[src/rtl/slot_ring_ctrl_if.sv]
`default_nettype none
// ============================================================================
// Module   : slot_ring_ctrl_if
// Brief    : Ingress / egress signal bundle for the 4-slot frame ring
//            controller. The slave side is the controller itself; the master
//            side is the ingress parser plus the two egress readers.
// Revision : 1.0 - initial release
// ============================================================================
interface slot_ring_ctrl_if #(
  parameter int LEN_W = 11,
  parameter int CNT_W = 16
);
  // Ingress frame framing
  logic             sof_in;
  logic             eof_in;
  logic [LEN_W-1:0] len_in;
  logic             err_in;
  logic             wr_en_out;
  logic [2:0]       wr_ptr_tribit;
  logic             wr_greenflag;
  // Egress readers
  logic [2:0]       rd_ptr_tribit_1;
  logic [2:0]       rd_ptr_tribit_0;
  logic             rd_done_1;
  logic             rd_done_0;
  logic             rd_greenflag_1;
  logic             rd_greenflag_0;
  logic [LEN_W-1:0] rd_len_1;
  logic [LEN_W-1:0] rd_len_0;
  // Statistics
  logic [CNT_W-1:0] drop_cnt;

  modport master (
    output sof_in, eof_in, len_in, err_in, rd_done_1, rd_done_0,
    input  wr_en_out, wr_ptr_tribit, wr_greenflag,
    input  rd_ptr_tribit_1, rd_ptr_tribit_0, rd_greenflag_1, rd_greenflag_0,
    input  rd_len_1, rd_len_0, drop_cnt
  );

  modport slave (
    input  sof_in, eof_in, len_in, err_in, rd_done_1, rd_done_0,
    output wr_en_out, wr_ptr_tribit, wr_greenflag,
    output rd_ptr_tribit_1, rd_ptr_tribit_0, rd_greenflag_1, rd_greenflag_0,
    output rd_len_1, rd_len_0, drop_cnt
  );
endinterface
`default_nettype wire

[src/rtl/slot_ring_ctrl.sv]
`default_nettype none
// ============================================================================
// Module   : slot_ring_ctrl
// Brief    : Pointer/flag controller for a 4-slot frame ring with one writer
//            and two independent readers. Admits frames at sof, commits them
//            (pointer advance + stored length) at eof, counts drops.
// Revision : 1.0 - initial release
// ============================================================================
module slot_ring_ctrl #(
  parameter int LEN_W = 11,
  parameter int CNT_W = 16
) (
  input logic             clk,
  input logic             rst,
  slot_ring_ctrl_if.slave bus
);

  typedef enum logic [1:0] {
    S_IDLE    = 2'd0,
    S_ACCEPT  = 2'd1,
    S_DISCARD = 2'd2
  } state_t;

  state_t           r_state;
  state_t           w_state_nxt;
  logic [2:0]       r_wr_ptr;
  logic [2:0]       r_rd_ptr_1;
  logic [2:0]       r_rd_ptr_0;
  logic [LEN_W-1:0] r_len_mem [4];
  logic [CNT_W-1:0] r_drop_cnt;

  logic w_full;
  logic w_rd_avail_1;
  logic w_rd_avail_0;
  logic w_commit;
  logic w_drop;
  logic w_wr_en;

  // Full when the writer is exactly one lap ahead of the slower reader.
  assign w_full = ((r_wr_ptr[2] != r_rd_ptr_1[2]) && (r_wr_ptr[1:0] == r_rd_ptr_1[1:0])) ||
                  ((r_wr_ptr[2] != r_rd_ptr_0[2]) && (r_wr_ptr[1:0] == r_rd_ptr_0[1:0]));
  assign w_rd_avail_1 = (r_wr_ptr != r_rd_ptr_1);
  assign w_rd_avail_0 = (r_wr_ptr != r_rd_ptr_0);

  // Write FSM: admission at sof, commit/drop decision at eof.
  // A sof+eof pair in IDLE is a complete frame and is resolved in that cycle.
  always_comb begin
    w_state_nxt = r_state;
    w_commit    = 1'b0;
    w_drop      = 1'b0;
    w_wr_en     = 1'b0;
    case (r_state)
      S_IDLE: begin
        if (bus.sof_in) begin
          if (!w_full) begin
            w_wr_en = 1'b1;
            if (bus.eof_in) begin
              if (bus.err_in) w_drop = 1'b1;
              else            w_commit = 1'b1;
            end else begin
              w_state_nxt = S_ACCEPT;
            end
          end else begin
            w_drop = 1'b1;
            if (!bus.eof_in) w_state_nxt = S_DISCARD;
          end
        end
      end
      S_ACCEPT: begin
        w_wr_en = 1'b1;
        if (bus.eof_in) begin
          w_state_nxt = S_IDLE;
          if (bus.err_in) w_drop = 1'b1;
          else            w_commit = 1'b1;
        end
      end
      S_DISCARD: begin
        if (bus.eof_in) w_state_nxt = S_IDLE;
      end
      default: w_state_nxt = S_IDLE;
    endcase
  end

  // State register.
  always_ff @(posedge clk or posedge rst) begin
    if (rst) r_state <= S_IDLE;
    else     r_state <= w_state_nxt;
  end

  // Write pointer and per-slot length store; only a commit advances the
  // pointer, so an admitted slot stays reserved for the whole frame.
  always_ff @(posedge clk or posedge rst) begin
    if (rst) begin
      r_wr_ptr <= 3'b000;
      for (int i = 0; i < 4; i++) r_len_mem[i] <= '0;
    end else if (w_commit) begin
      r_wr_ptr                <= r_wr_ptr + 3'd1;
      r_len_mem[r_wr_ptr[1:0]] <= bus.len_in;
    end
  end

  // Saturating drop counter (refused at sof or errored at eof).
  always_ff @(posedge clk or posedge rst) begin
    if (rst)                            r_drop_cnt <= '0;
    else if (w_drop && (r_drop_cnt != '1)) r_drop_cnt <= r_drop_cnt + CNT_W'(1);
  end

  // Reader pointers advance only when their reader has a slot to release.
  always_ff @(posedge clk or posedge rst) begin
    if (rst) begin
      r_rd_ptr_1 <= 3'b000;
      r_rd_ptr_0 <= 3'b000;
    end else begin
      if (bus.rd_done_1 && w_rd_avail_1) r_rd_ptr_1 <= r_rd_ptr_1 + 3'd1;
      if (bus.rd_done_0 && w_rd_avail_0) r_rd_ptr_0 <= r_rd_ptr_0 + 3'd1;
    end
  end

  assign bus.wr_en_out       = w_wr_en;
  assign bus.wr_ptr_tribit   = r_wr_ptr;
  assign bus.wr_greenflag    = ~w_full;
  assign bus.rd_ptr_tribit_1 = r_rd_ptr_1;
  assign bus.rd_ptr_tribit_0 = r_rd_ptr_0;
  assign bus.rd_greenflag_1  = w_rd_avail_1;
  assign bus.rd_greenflag_0  = w_rd_avail_0;
  assign bus.rd_len_1        = r_len_mem[r_rd_ptr_1[1:0]];
  assign bus.rd_len_0        = r_len_mem[r_rd_ptr_0[1:0]];
  assign bus.drop_cnt        = r_drop_cnt;

endmodule
`default_nettype wire

[src/flat_wrapper.sv]
// flat-port wrapper written by rule: the top's interface ports become plain ports
module slot_ring_ctrl_flat 
#(
  parameter int LEN_W = 11,
  parameter int CNT_W = 16
)
  (clk, rst, bus_sof_in, bus_eof_in, bus_len_in, bus_err_in, bus_rd_done_1, bus_rd_done_0, bus_wr_en_out, bus_wr_ptr_tribit, bus_wr_greenflag, bus_rd_ptr_tribit_1, bus_rd_ptr_tribit_0, bus_rd_greenflag_1, bus_rd_greenflag_0, bus_rd_len_1, bus_rd_len_0, bus_drop_cnt);
  slot_ring_ctrl_if #(.LEN_W(LEN_W), .CNT_W(CNT_W)) bus_i ();
  input logic clk;
  input logic rst;
  input wire logic [$bits(bus_i.sof_in)-1:0] bus_sof_in;
  input wire logic [$bits(bus_i.eof_in)-1:0] bus_eof_in;
  input wire logic [$bits(bus_i.len_in)-1:0] bus_len_in;
  input wire logic [$bits(bus_i.err_in)-1:0] bus_err_in;
  input wire logic [$bits(bus_i.rd_done_1)-1:0] bus_rd_done_1;
  input wire logic [$bits(bus_i.rd_done_0)-1:0] bus_rd_done_0;
  output wire logic [$bits(bus_i.wr_en_out)-1:0] bus_wr_en_out;
  output wire logic [$bits(bus_i.wr_ptr_tribit)-1:0] bus_wr_ptr_tribit;
  output wire logic [$bits(bus_i.wr_greenflag)-1:0] bus_wr_greenflag;
  output wire logic [$bits(bus_i.rd_ptr_tribit_1)-1:0] bus_rd_ptr_tribit_1;
  output wire logic [$bits(bus_i.rd_ptr_tribit_0)-1:0] bus_rd_ptr_tribit_0;
  output wire logic [$bits(bus_i.rd_greenflag_1)-1:0] bus_rd_greenflag_1;
  output wire logic [$bits(bus_i.rd_greenflag_0)-1:0] bus_rd_greenflag_0;
  output wire logic [$bits(bus_i.rd_len_1)-1:0] bus_rd_len_1;
  output wire logic [$bits(bus_i.rd_len_0)-1:0] bus_rd_len_0;
  output wire logic [$bits(bus_i.drop_cnt)-1:0] bus_drop_cnt;
  assign bus_i.sof_in = bus_sof_in;
  assign bus_i.eof_in = bus_eof_in;
  assign bus_i.len_in = bus_len_in;
  assign bus_i.err_in = bus_err_in;
  assign bus_i.rd_done_1 = bus_rd_done_1;
  assign bus_i.rd_done_0 = bus_rd_done_0;
  assign bus_wr_en_out = bus_i.wr_en_out;
  assign bus_wr_ptr_tribit = bus_i.wr_ptr_tribit;
  assign bus_wr_greenflag = bus_i.wr_greenflag;
  assign bus_rd_ptr_tribit_1 = bus_i.rd_ptr_tribit_1;
  assign bus_rd_ptr_tribit_0 = bus_i.rd_ptr_tribit_0;
  assign bus_rd_greenflag_1 = bus_i.rd_greenflag_1;
  assign bus_rd_greenflag_0 = bus_i.rd_greenflag_0;
  assign bus_rd_len_1 = bus_i.rd_len_1;
  assign bus_rd_len_0 = bus_i.rd_len_0;
  assign bus_drop_cnt = bus_i.drop_cnt;
  slot_ring_ctrl #(.LEN_W(LEN_W), .CNT_W(CNT_W)) u_core (.clk(clk), .rst(rst), .bus(bus_i));
endmodule
[config.mk]
export PLATFORM = ihp-sg13g2
export DESIGN_NAME = slot_ring_ctrl_flat
export DESIGN_NICKNAME = d
export VERILOG_FILES = /design/src/rtl/slot_ring_ctrl_if.sv /design/src/rtl/slot_ring_ctrl.sv /design/src/flat_wrapper.sv
export SDC_FILE = /design/constraint.sdc
export NUM_CORES = 1
export LEC_CHECK = 0
export ABC_CLOCK_PERIOD_IN_PS = 2300
export BUFFER_PORTS_ARGS = -buffer_cell sg13g2_buf_1
export CORE_MARGIN = 20
export CORE_UTILIZATION = 40
export DETAILED_ROUTE_END_ITERATION = 7
export PLACE_DENSITY = 0.57
export REMOVE_ABC_BUFFERS = 1
export SYNTH_ARGS = -nofsm -noshare
export SYNTH_HDL_FRONTEND = slang
export SYNTH_SLANG_ARGS = --single-unit
[constraint.sdc]
create_clock -name clk -period 2.3 [get_ports clk]
set_clock_uncertainty 0.2 [all_clocks]
set_input_delay 0.46 -clock clk [delete_from_list [all_inputs] [get_ports clk]]
set_output_delay 0.46 -clock clk [all_outputs]
set_load 0.005 [all_outputs]
==> flow_summary_export.csv, run 1 <==
group,metric,value,unit
run_status,status,"complete, but fails checks",
run_status,failed_checks,"max-fanout violations",
placement,dp_hpwl,9.19,mm
sta,slew_headroom,0.792,
clock_network,cts_tree,"built",
global_route,use_metal3,0.0998,
floorplan,core,15900,sq um
floorplan,start_util,0.413,
sta,slew_viol_final,0,
detailed_routing,viasPerCell,6.39,
worst_setup_path,required,1.64,ns
clock_network,worstSkewPairLatency,0.33,ns
layout,final_common_cell,"buf_1",
sta,fin_crit_sh,0.919,
worst_setup_path,startpoint_type,"flop",
min_path,hold_path_end,"u_core.r_state[0]",
worst_setup_path,cp_top_family,"compound AO/OA/AOI/OAI gates",
worst_setup_path,r2r_start,"u_core.bus.wr_ptr_tribit[1]",
yosys,synth_top_area_share,0.529,
yosys,syn-cell-area,6580,sq um
detailed_routing,vias,2401,
sta,drv_fanout,1,
yosys,synth_area_leaders,"dfrbpq_1 (53%), mux2_1 (13%), mux4_1 (13%)",
floorplan,fp.dieW,168,um
global_route,grt-ovfl-total,0,
global_route,grt_busiest_layer,"Metal2",
floorplan,nWellTaps,0,
clock_network,ctsResizeCount,0,
sta,setup_viol,0,
worst_setup_path,crit_buf_inv,1,
clock_network,hold_buffers,0,
worst_setup_path,slowest_delay,0.29,ns
power_and_ir_drop,ir_worst_vdd,0.00559,V
global_route,grtUsagemetal4,0,
worst_setup_path,crit_path_end_kind,"output port",
floorplan,io_pins,69,
layout,final_cell_mix,"buf_1 (99), dfrbpq_1 (71), mux2_1 (47)",
sta,tightest_slew,0.521,ns
floorplan,dieArea,28300,sq um
worst_setup_path,crit_fanout,8,
layout,final_area,7500,sq um
min_path,hold_path.startpoint,"bus_eof_in",
detailed_routing,ant_nets,0,
yosys,synth_seq_cells,71,
yosys,yosysSeqAreaShare,0.529,
sta,rsz0062_at_grt,"false",
min_path,hold_class,"input port to flop",
clock_network,cts-root-buf,"buf_4",
layout,syn_to_final_growth,14.1,%
clock_network,cts_buffers,17,
detailed_routing,wl_per_cell,31.7,um
detailed_routing,drt_iter0_drc,78,
clock_network,clk_path_buf_depth,2,
worst_setup_path,worstPathArrival,1.45,ns
global_route,grt_pass1_wl,19.0,mm
yosys,synth_flop_cell,"dfrbpq_1",
power_and_ir_drop,power.total,0.00534,W
worst_setup_path,critical_path.cell_chain,"xor2_1 > nor3_1 > o21ai_1 > and2_1 > buf_1",
min_path,hold_depth,2,
clock_network,post-cts-setup-buffers,0,
worst_setup_path,critPathKind,"flop to output port",
yosys,avgSynthCellArea,24.6,sq um
detailed_routing,remaining_drc_errors,0,
floorplan,fp-row-count,33,
placement,place_congestion,0.523,
global_route,grt_max_degree,17,
layout,drive_above_1_share,0.0532,
flow_run,maxCapViolCount,0,
yosys,yosysWarnings,1,
power_and_ir_drop,power.leakage,570,nW
global_route,grt_pass1_vias,2665,
worst_setup_path,rrSetupSlack,0.46,ns
placement,port_buffers,68,
floorplan,fp.dieH,168,um
global_route,grtUsageTotal,0.0602,
detailed_routing,routed_wl,11.9,mm
clock_network,clk_transition_reported_paths,0.03,ns
sta,final_hold_viol_count,0,
clock_network,clock-sinks,71,
global_route,antenna_found_initial,0,
layout,nets,387,
worst_setup_path,r2r-end,"u_core.r_len_mem[5]",
placement,placed_cells,350,
worst_setup_path,worstRegToRegCells,6,
layout,fin_cells,376,
sta,setup_tns,0,ns
sta,fmax,0.473,GHz
yosys,synth_cell_types,27,
clock_network,htree_num_levels,4,
layout,diodes,0,
sta,min_period,2.11,ns
yosys,synthCells,267,
worst_setup_path,critPathSlowestCell,"o21ai_1",
placement,placed_area,7060,sq um
global_route,grtUsagemetal2,0.146,
detailed_routing,first_pass_iters,4,
power_and_ir_drop,power_density,712,nW/um^2
yosys,synth_top_area_cell,"dfrbpq_1",
-- routing by layer --
layer / vias up / wire [um]
Metal5: - / 0
Metal4: 0 / 158
Metal3: 31 / 5650
Metal2: 1102 / 6120
Metal1: 1268 / -
-- cell usage after synthesis, types with 2 or more instances --
library cell and number:
dfrbpq_1 71, nor2_1 8, nand3b_1 2, nand2b_1 2, and2_1 3, nand2_1 10
buf_1 8, xnor2_1 14, mux4_1 22, nand3_1 7, nor3_1 10, o21ai_1 3
nor4_1 7, or2_1 2, nor2b_1 5, inv_1 7, mux2_1 47, nand4_1 8
xor2_1 15, buf_4 4, buf_8 6
-- area by class of cell --
type                       count  area, sq um
fill                         916         8430
sequential                    71         3480
multi-input combinational    171         2800
timing repair buffer         101          742
clock buffer                  17          392
clock inverter                 9         49.0
inverter                       7         38.1
-- state kept, by name (all words and copies together) (netlist names) --
signal                      count
u_core.bus.wr_ptr_tribit        3
u_core.r_state                  2
u_core.bus.rd_ptr_tribit_0      3
u_core.bus.rd_ptr_tribit_1      3
u_core.r_len_mem               44
u_core.bus.drop_cnt            16
-- cell families after synthesis --
logic type                share of synthesized area
buffers and inverters                        0.0450
muxes                                         0.257
AOI/OAI and AO/OA                           0.00966
DFF                                           0.529
xor gates and xnor gates                     0.0640
and+or+nand+nor                              0.0952
-- power breakdown --
group / switching, W / internal (W)
registers: 0.000275 / 0.00238
logic: 0.000757 / 0.00106
clock network: 0.000339 / 0.000535
-- metrics by stage --
step	util	setup WS, ns	hold WS (ns)
4_1_cts	0.471	0.161	0.0841
6_report	0.471	0.186	0.0948
5_1_grt	0.471	0.0378	0.0857
3_3_place_gp	0.443	0.449	0.0790
2_1_floorplan	-	0.114	0.0736
3_5_place_dp	0.443	0.430	0.0882
-- worst reg2reg max path: stages, from the launching register on --
cell and delay [ns]:
dfrbpq_1 0.28, xor2_1 0.20, nor3_1 0.11, o21ai_1 0.29
nand2b_1 0.31, buf_4 0.19, mux2_1 0.15
-- worst max-delay path by stage --
stage / from / end / cells past startpoint / slack [ns]
final: u_core.bus.wr_ptr_tribit[1] / bus_wr_en_out / 5 / 0.19
after CTS: u_core.bus.wr_ptr_tribit[1] / bus_wr_en_out / 5 / 0.16
after detailed placement: bus_eof_in / u_core.r_len_mem[9] / 6 / 0.43
after floorplan: u_core.bus.rd_ptr_tribit_1[0] / u_core.r_len_mem[11] / 5 / 0.11
after global placement: bus_sof_in / u_core.r_len_mem[5] / 7 / 0.45
after global routing: u_core.bus.wr_ptr_tribit[1] / bus_wr_en_out / 5 / 0.04
Note: power is estimated with default switching activity, not from simulation.
==> inputs of run 2 (changes only) <==
--- a/config.mk
+++ b/config.mk
@@ -5,12 +5,12 @@
 export SDC_FILE = /design/constraint.sdc
 export NUM_CORES = 1
 export LEC_CHECK = 0
-export ABC_CLOCK_PERIOD_IN_PS = 2300
+export ABC_CLOCK_PERIOD_IN_PS = 2400
 export BUFFER_PORTS_ARGS = -buffer_cell sg13g2_buf_1
 export CORE_MARGIN = 20
-export CORE_UTILIZATION = 40
+export CORE_UTILIZATION = 31
 export DETAILED_ROUTE_END_ITERATION = 7
-export PLACE_DENSITY = 0.57
+export PLACE_DENSITY = 0.46
 export REMOVE_ABC_BUFFERS = 1
 export SYNTH_ARGS = -nofsm -noshare
 export SYNTH_HDL_FRONTEND = slang
==> constraint.sdc (replaced) <==
create_clock -name clk -period 2.4 [get_ports clk]
set_clock_uncertainty 0.2 [all_clocks]
set_input_delay 0.48 -clock clk [delete_from_list [all_inputs] [get_ports clk]]
set_output_delay 0.48 -clock clk [all_outputs]
set_load 0.005 [all_outputs]
==> run 2 against run 1 <==
The run still ends with max-fanout violations unresolved; die area is 22% higher; global-route usage is 0.88 points lower; design area is 4.8% higher; first-iteration DRC count is 17% higher; combinational power fell by 4%; flip-flop and latch count unchanged; power grew 7.0%.
==> flow_summary_export.csv, run 2 (same netlist as run 1, synthesis figures left out) <==
group,metric,value,unit
min_path,hold_depth,1,
global_route,grt_pass1_vias,2654,
clock_network,clk_transition_reported_paths,0.03,ns
run_status,status,"complete, but fails checks",
floorplan,start_util,0.323,
sta,rsz0062_at_grt,"false",
min_path,hold_class,"flop to flop",
layout,drive_above_1_share,0.0557,
detailed_routing,routed_wl,12.7,mm
worst_setup_path,critPathKind,"flop to output port",
clock_network,worstSkewPairLatency,0.29,ns
detailed_routing,drt_iter0_drc,91,
global_route,grt-ovfl-total,0,
power_and_ir_drop,ir_worst_vdd,0.00393,V
layout,syn_to_final_growth,19.6,%
worst_setup_path,crit_path_end_kind,"output port",
power_and_ir_drop,power.total,0.00572,W
clock_network,clock-sinks,71,
placement,placed_cells,351,
worst_setup_path,r2r_start,"u_core.bus.wr_ptr_tribit[1]",
global_route,antenna_found_initial,0,
worst_setup_path,startpoint_type,"flop",
layout,fin_cells,377,
layout,regMostFlops,"u_core.r_len_mem",
worst_setup_path,rrSetupSlack,0.43,ns
floorplan,fp.dieW,186,um
sta,slew_headroom,0.814,
clock_network,post-cts-setup-buffers,0,
sta,final_hold_viol_count,0,
detailed_routing,ant_nets,0,
clock_network,cts_tree,"built",
clock_network,clk_path_buf_depth,2,
clock_network,cts_buffers,17,
sta,setup_viol,0,
sta,fin_crit_sh,0.875,
clock_network,cts-root-buf,"buf_8",
worst_setup_path,r2r-end,"u_core.r_len_mem[42]",
placement,place_congestion,0.496,
worst_setup_path,worstRegToRegCells,6,
worst_setup_path,worstPathArrival,1.42,ns
power_and_ir_drop,power_density,727,nW/um^2
sta,setup_tns,0,ns
sta,min_period,2.10,ns
layout,final_cell_mix,"buf_1 (99), dfrbpq_1 (71), mux2_1 (47)",
detailed_routing,wl_per_cell,33.6,um
min_path,hold_path.startpoint,"u_core.bus.drop_cnt[11]",
floorplan,io_pins,69,
floorplan,dieArea,34500,sq um
detailed_routing,first_pass_iters,4,
placement,dp_hpwl,9.96,mm
sta,drv_fanout,1,
min_path,hold_path_end,"u_core.bus.drop_cnt[11]",
floorplan,core,20300,sq um
placement,port_buffers,68,
floorplan,fp.dieH,186,um
detailed_routing,viasPerCell,6.36,
layout,diodes,0,
power_and_ir_drop,power.leakage,830,nW
layout,largest_reg_flops,44,
layout,nets,388,
floorplan,nWellTaps,0,
worst_setup_path,crit_fanout,8,
layout,utilization,0.386,
clock_network,hold_buffers,0,
flow_run,maxCapViolCount,0,
floorplan,fp-row-count,37,
sta,slew_viol_final,0,
global_route,grt_pass1_wl,19.3,mm
global_route,grtUsageTotal,0.0514,
clock_network,ctsResizeCount,0,
detailed_routing,vias,2397,
layout,final_common_cell,"buf_1",
detailed_routing,remaining_drc_errors,0,
layout,fillerInstances,1252,
clock_network,htree_num_levels,4,
run_status,failed_checks,"max-fanout violations",
global_route,grt_max_degree,17,
sta,tightest_slew,0.467,ns
sta,fmax,0.476,GHz
worst_setup_path,required,1.72,ns
[run 2: per-stage QoR]
stage | cell area, sq um | worst slack [ns] | hold slack [ns]
after floorplan | 6320 | 0.214 | 0.0736
after global placement | 7060 | 0.452 | 0.0808
after detailed placement | 7060 | 0.421 | 0.0822
after CTS | 7860 | 0.284 | 0.0964
after global routing | 7860 | 0.172 | 0.0997
final | 7860 | 0.299 | 0.0899
[run 2: worst max-delay path, cell delays in order (launching register included)]
cell and delay (ns):
dfrbpq_1 0.27, xor2_1 0.19, nor3_1 0.10, o21ai_1 0.30, and2_1 0.18, buf_1 0.09
[run 2: worst max-delay path by stage]
| stage | startpoint | end | cells after the start |
|---|---|---|---|
| global route | u_core.bus.wr_ptr_tribit[1] | bus_wr_en_out | 5 |
| floorplan | u_core.bus.rd_ptr_tribit_1[0] | u_core.r_len_mem[11] | 5 |
| global placement | bus_eof_in | u_core.r_len_mem[3] | 6 |
| finish | u_core.bus.wr_ptr_tribit[1] | bus_wr_en_out | 5 |
| CTS | u_core.bus.rd_ptr_tribit_0[0] | bus_rd_len_0[3] | 3 |
| detailed placement | u_core.bus.wr_ptr_tribit[1] | u_core.r_len_mem[42] | 6 |
[run 2: report_power, final]
part / internal (W) / switching (W) / total [W]
clock network: 0.00101 / 0.000413 / 0.00142
registers: 0.00229 / 0.000279 / 0.00256
logic: 0.00100 / 0.000730 / 0.00173
total: 0.00430 / 0.00142 / 0.00572
[run 2: metal layers]
metal / part of all wire / GRT usage / wire length [um]
Metal2: 0.52 / 0.117 / 6590
Metal3: 0.48 / 0.0912 / 6080
Metal4: 0.00039 / 0 / 5
Metal5: 0 / 0 / 0
[run 2: layout make-up]
class                      instances  area, sq um  area share
clock buffer                      17          749      0.0953
clock inverter                     9         49.0     0.00623
inverter                           7         38.1     0.00485
multi-input combinational        171         2800       0.356
sequential                        71         3480       0.442
timing repair buffer             102          746      0.0949
==> inputs of run 3 (changes only) <==
--- a/config.mk
+++ b/config.mk
@@ -5,13 +5,16 @@
 export SDC_FILE = /design/constraint.sdc
 export NUM_CORES = 1
 export LEC_CHECK = 0
+export ABC_AREA = 1
 export ABC_CLOCK_PERIOD_IN_PS = 2400
 export BUFFER_PORTS_ARGS = -buffer_cell sg13g2_buf_1
 export CORE_MARGIN = 20
 export CORE_UTILIZATION = 31
+export CTS_BUF_LIST = sg13g2_buf_16
 export DETAILED_ROUTE_END_ITERATION = 7
 export PLACE_DENSITY = 0.46
 export REMOVE_ABC_BUFFERS = 1
+export SETUP_SLACK_MARGIN = 0.5
 export SYNTH_ARGS = -nofsm -noshare
 export SYNTH_HDL_FRONTEND = slang
 export SYNTH_SLANG_ARGS = --single-unit
==> run 3 against run 2 <==
The flow still finishes with violations (max-fanout violations); wire length rose by 21%; synthesized cell count rose by 65%; power down 0.17%; worst hold slack worse by 0.018 ns; core utilization up 1.3 points; final cell count increased by 53%; clock power increased by 3%; setup slack gained 0.32 ns.
==> flow_summary_export.csv, run 3 <==
group,metric,value,unit
run_status,status,"complete, but fails checks",
run_status,failed_checks,"max-fanout violations",
yosys,synthCells,440,
sta,tightest_slew,0.243,ns
global_route,grt_pass1_vias,3425,
yosys,synth_area_leaders,"dfrbpq_1 (52%), nand2_1 (10%), o21ai_1 (9.5%)",
sta,min_period,1.78,ns
global_route,grt_pass1_wl,23.4,mm
yosys,yosysWarnings,1,
detailed_routing,wl_per_cell,26.6,um
yosys,yosysSeqAreaShare,0.522,
sta,setup_tns,0,ns
clock_network,clk_transition_reported_paths,0.02,ns
floorplan,nWellTaps,0,
sta,fmax,0.563,GHz
detailed_routing,ant_nets,0,
layout,final_common_cell,"buf_1",
clock_network,worstSkewPairLatency,0.21,ns
yosys,syn-cell-area,6660,sq um
detailed_routing,wl_metal4,347,um
flow_run,maxCapViolCount,0,
yosys,synth_cell_types,22,
layout,syn_to_final_growth,26.2,%
detailed_routing,remaining_drc_errors,0,
layout,regMostFlops,"u_core.r_len_mem",
yosys,yosys-top-cells-count,"nand2_1 (96), dfrbpq_1 (71), o21ai_1 (70), inv_1 (47), a21oi_1 (27)",
detailed_routing,first_pass_iters,4,
layout,largest_reg_flops,44,
worst_setup_path,startpoint_type,"flop",
placement,place_congestion,0.507,
floorplan,fp.dieW,187,um
floorplan,core,21000,sq um
yosys,avgSynthCellArea,15.1,sq um
layout,drive_above_1_share,0.123,
detailed_routing,viasPerCell,5.85,
detailed_routing,routed_wl,15.3,mm
clock_network,hold_buffers,0,
power_and_ir_drop,p_switching,0.00169,W
placement,port_buffers,68,
sta,finalWorstSetupSlack,0.623,ns
floorplan,fp.dieH,187,um
power_and_ir_drop,combPwrFrac,0.289,
worst_setup_path,critPathKind,"flop to output port",
yosys,synth_flop_cell,"dfrbpq_1",
floorplan,dieArea,34800,sq um
yosys,synth_top_area_share,0.522,
worst_setup_path,crit_path_end_kind,"output port",
placement,placed_area,7310,sq um
power_and_ir_drop,clkPwrFrac,0.256,
clock_network,cts_buffers,17,
worst_setup_path,worstPathArrival,1.10,ns
yosys,synth_seq_cells,71,
global_route,grt_max_degree,17,
floorplan,start_util,0.317,
min_path,hold_class,"flop to flop",
global_route,grt-ovfl-total,0,
sta,rsz0062_at_grt,"false",
clock_network,cts_tree,"built",
sta,slew_headroom,0.903,
worst_setup_path,required,1.72,ns
placement,place_ws,0.149,ns
detailed_routing,route.metal3.wl,7.13,mm
global_route,grtUsageTotal,0.0608,
layout,diodes,0,
clock_network,clk_path_buf_depth,2,
sta,fin_crit_sh,0.740,
yosys,synth.most_common_cell,"nand2_1",
placement,dp_hpwl,11.4,mm
global_route,antenna_found_initial,0,
layout,fillerInstances,1335,
layout,fin_cells,576,
detailed_routing,metal2Wirelength,7.82,mm
clock_network,cts-root-buf,"buf_16",
layout,nets,587,
power_and_ir_drop,switching_share,0.296,
clock_network,clock-sinks,71,
placement,placed_cells,528,
power_and_ir_drop,power.leakage,835,nW
sta,setup_viol,0,
floorplan,io_pins,69,
floorplan,fp-row-count,38,
power_and_ir_drop,p_seq_frac,0.455,
clock_network,htree_num_levels,4,
layout,final_area,8400,sq um
power_and_ir_drop,ir_worst_vdd,0.00638,V
sta,slew_viol_final,0,
layout,final_cell_mix,"buf_1 (115), nand2_1 (93), o21ai_1 (70)",
detailed_routing,vias,3371,
worst_setup_path,crit_fanout,8,
detailed_routing,drt_iter0_drc,130,
power_and_ir_drop,p_int,0.00402,W
yosys,synth_top_area_cell,"dfrbpq_1",
power_and_ir_drop,power_density,680,nW/um^2
sta,drv_fanout,1,
sta,final_hold_viol_count,0,
==> run 3: cell count changes after synthesis, sizes merged, moves of 7 or more <==
cell and delta:
a22oi +23, a21oi +26, nand4 -7, xor2 -8
o21ai +67, nand3 +15, nor4 -7, inv +40
mux4 -22, mux2 -47, nand2 +98
==> run 3: power by group through the flow <==
stage	logic (W)	registers (W)	clock network, W
2_1_floorplan	0.000906	0.00253	0
3_3_place_gp	0.00157	0.00258	0
3_5_place_dp	0.00158	0.00259	0
4_1_cts	0.00163	0.00259	0.00148
5_1_grt	0.00189	0.00265	0.00153
6_report	0.00165	0.00260	0.00146
==> run 3: repair_timing <==
action	CTS	global route
endpoints found under the setup margin	51	77
setup buffers	12	10
resized for setup	16	21
pin swaps	7	7
cloned	0	0
==> run 3: cells by family (layout without fill, tap and decap cells) <==
logic type,count (synthesis),after routing,share of synthesized area
DFF,71,71,0.522
AOI/OAI and AO/OA,120,120,0.170
and+or+nand+nor,156,156,0.192
buffers and inverters,70,206,0.0662
xor gates and xnor gates,23,23,0.0501
==> run 3: final cells by class <==
| type | count | area (sq um) | area share |
|---|---|---|---|
| Inverter | 47 | 261 | 0.0311 |
| Clock buffer | 17 | 771 | 0.0918 |
| Sequential cell | 71 | 3500 | 0.416 |
| Timing Repair Buffer | 133 | 1060 | 0.126 |
| Clock inverter | 9 | 49.0 | 0.00583 |
| Multi-Input combinational cell | 299 | 2770 | 0.329 |
==> run 3: path summary, 6_finish.rpt <==
kind                                               start                             to  slack, ns  depth (start not counted)
setup / recovery           u_core.bus.rd_ptr_tribit_1[1]                bus_rd_len_1[0]       0.62                          6
hold / removal                         u_core.r_state[0]              u_core.r_state[1]       0.07                          1
setup reg to reg                  u_core.bus.drop_cnt[0]         u_core.bus.drop_cnt[1]       0.66                         11
hold reg to reg                        u_core.r_state[0]              u_core.r_state[1]       0.07                          1
max in group asynchronous                            rst         u_core.bus.drop_cnt[8]       1.11                          4
min in group asynchronous                            rst  u_core.bus.rd_ptr_tribit_1[0]       0.36                          2
==> run 3: metrics by stage <==
step	utilization	total power, W	hold slack, ns
finish	0.400	0.00571	0.0714
global route	0.400	0.00608	0.0868
CTS	0.393	0.00570	0.0744
detailed placement	0.347	0.00417	0.0673
global placement	0.347	0.00415	0.0518
floorplan	-	0.00344	0.0472
==> run 3: critical path, stage by stage (launching register included) <==
cell      delay [ns]
dfrbpq_2        0.24
inv_1           0.08
nor2_2          0.13
buf_2           0.19
a22oi_1         0.11
nand2_1         0.05
buf_1           0.08
==> run 3: metal layers <==
| layer | part of all wire | vias up | GRT usage |
|---|---|---|---|
| Metal1 | - | 1779 | - |
| Metal2 | 0.51 | 1540 | 0.147 |
| Metal3 | 0.47 | 52 | 0.101 |
| Metal4 | 0.023 | 0 | 0 |
| Metal5 | 0 | - | 0 |
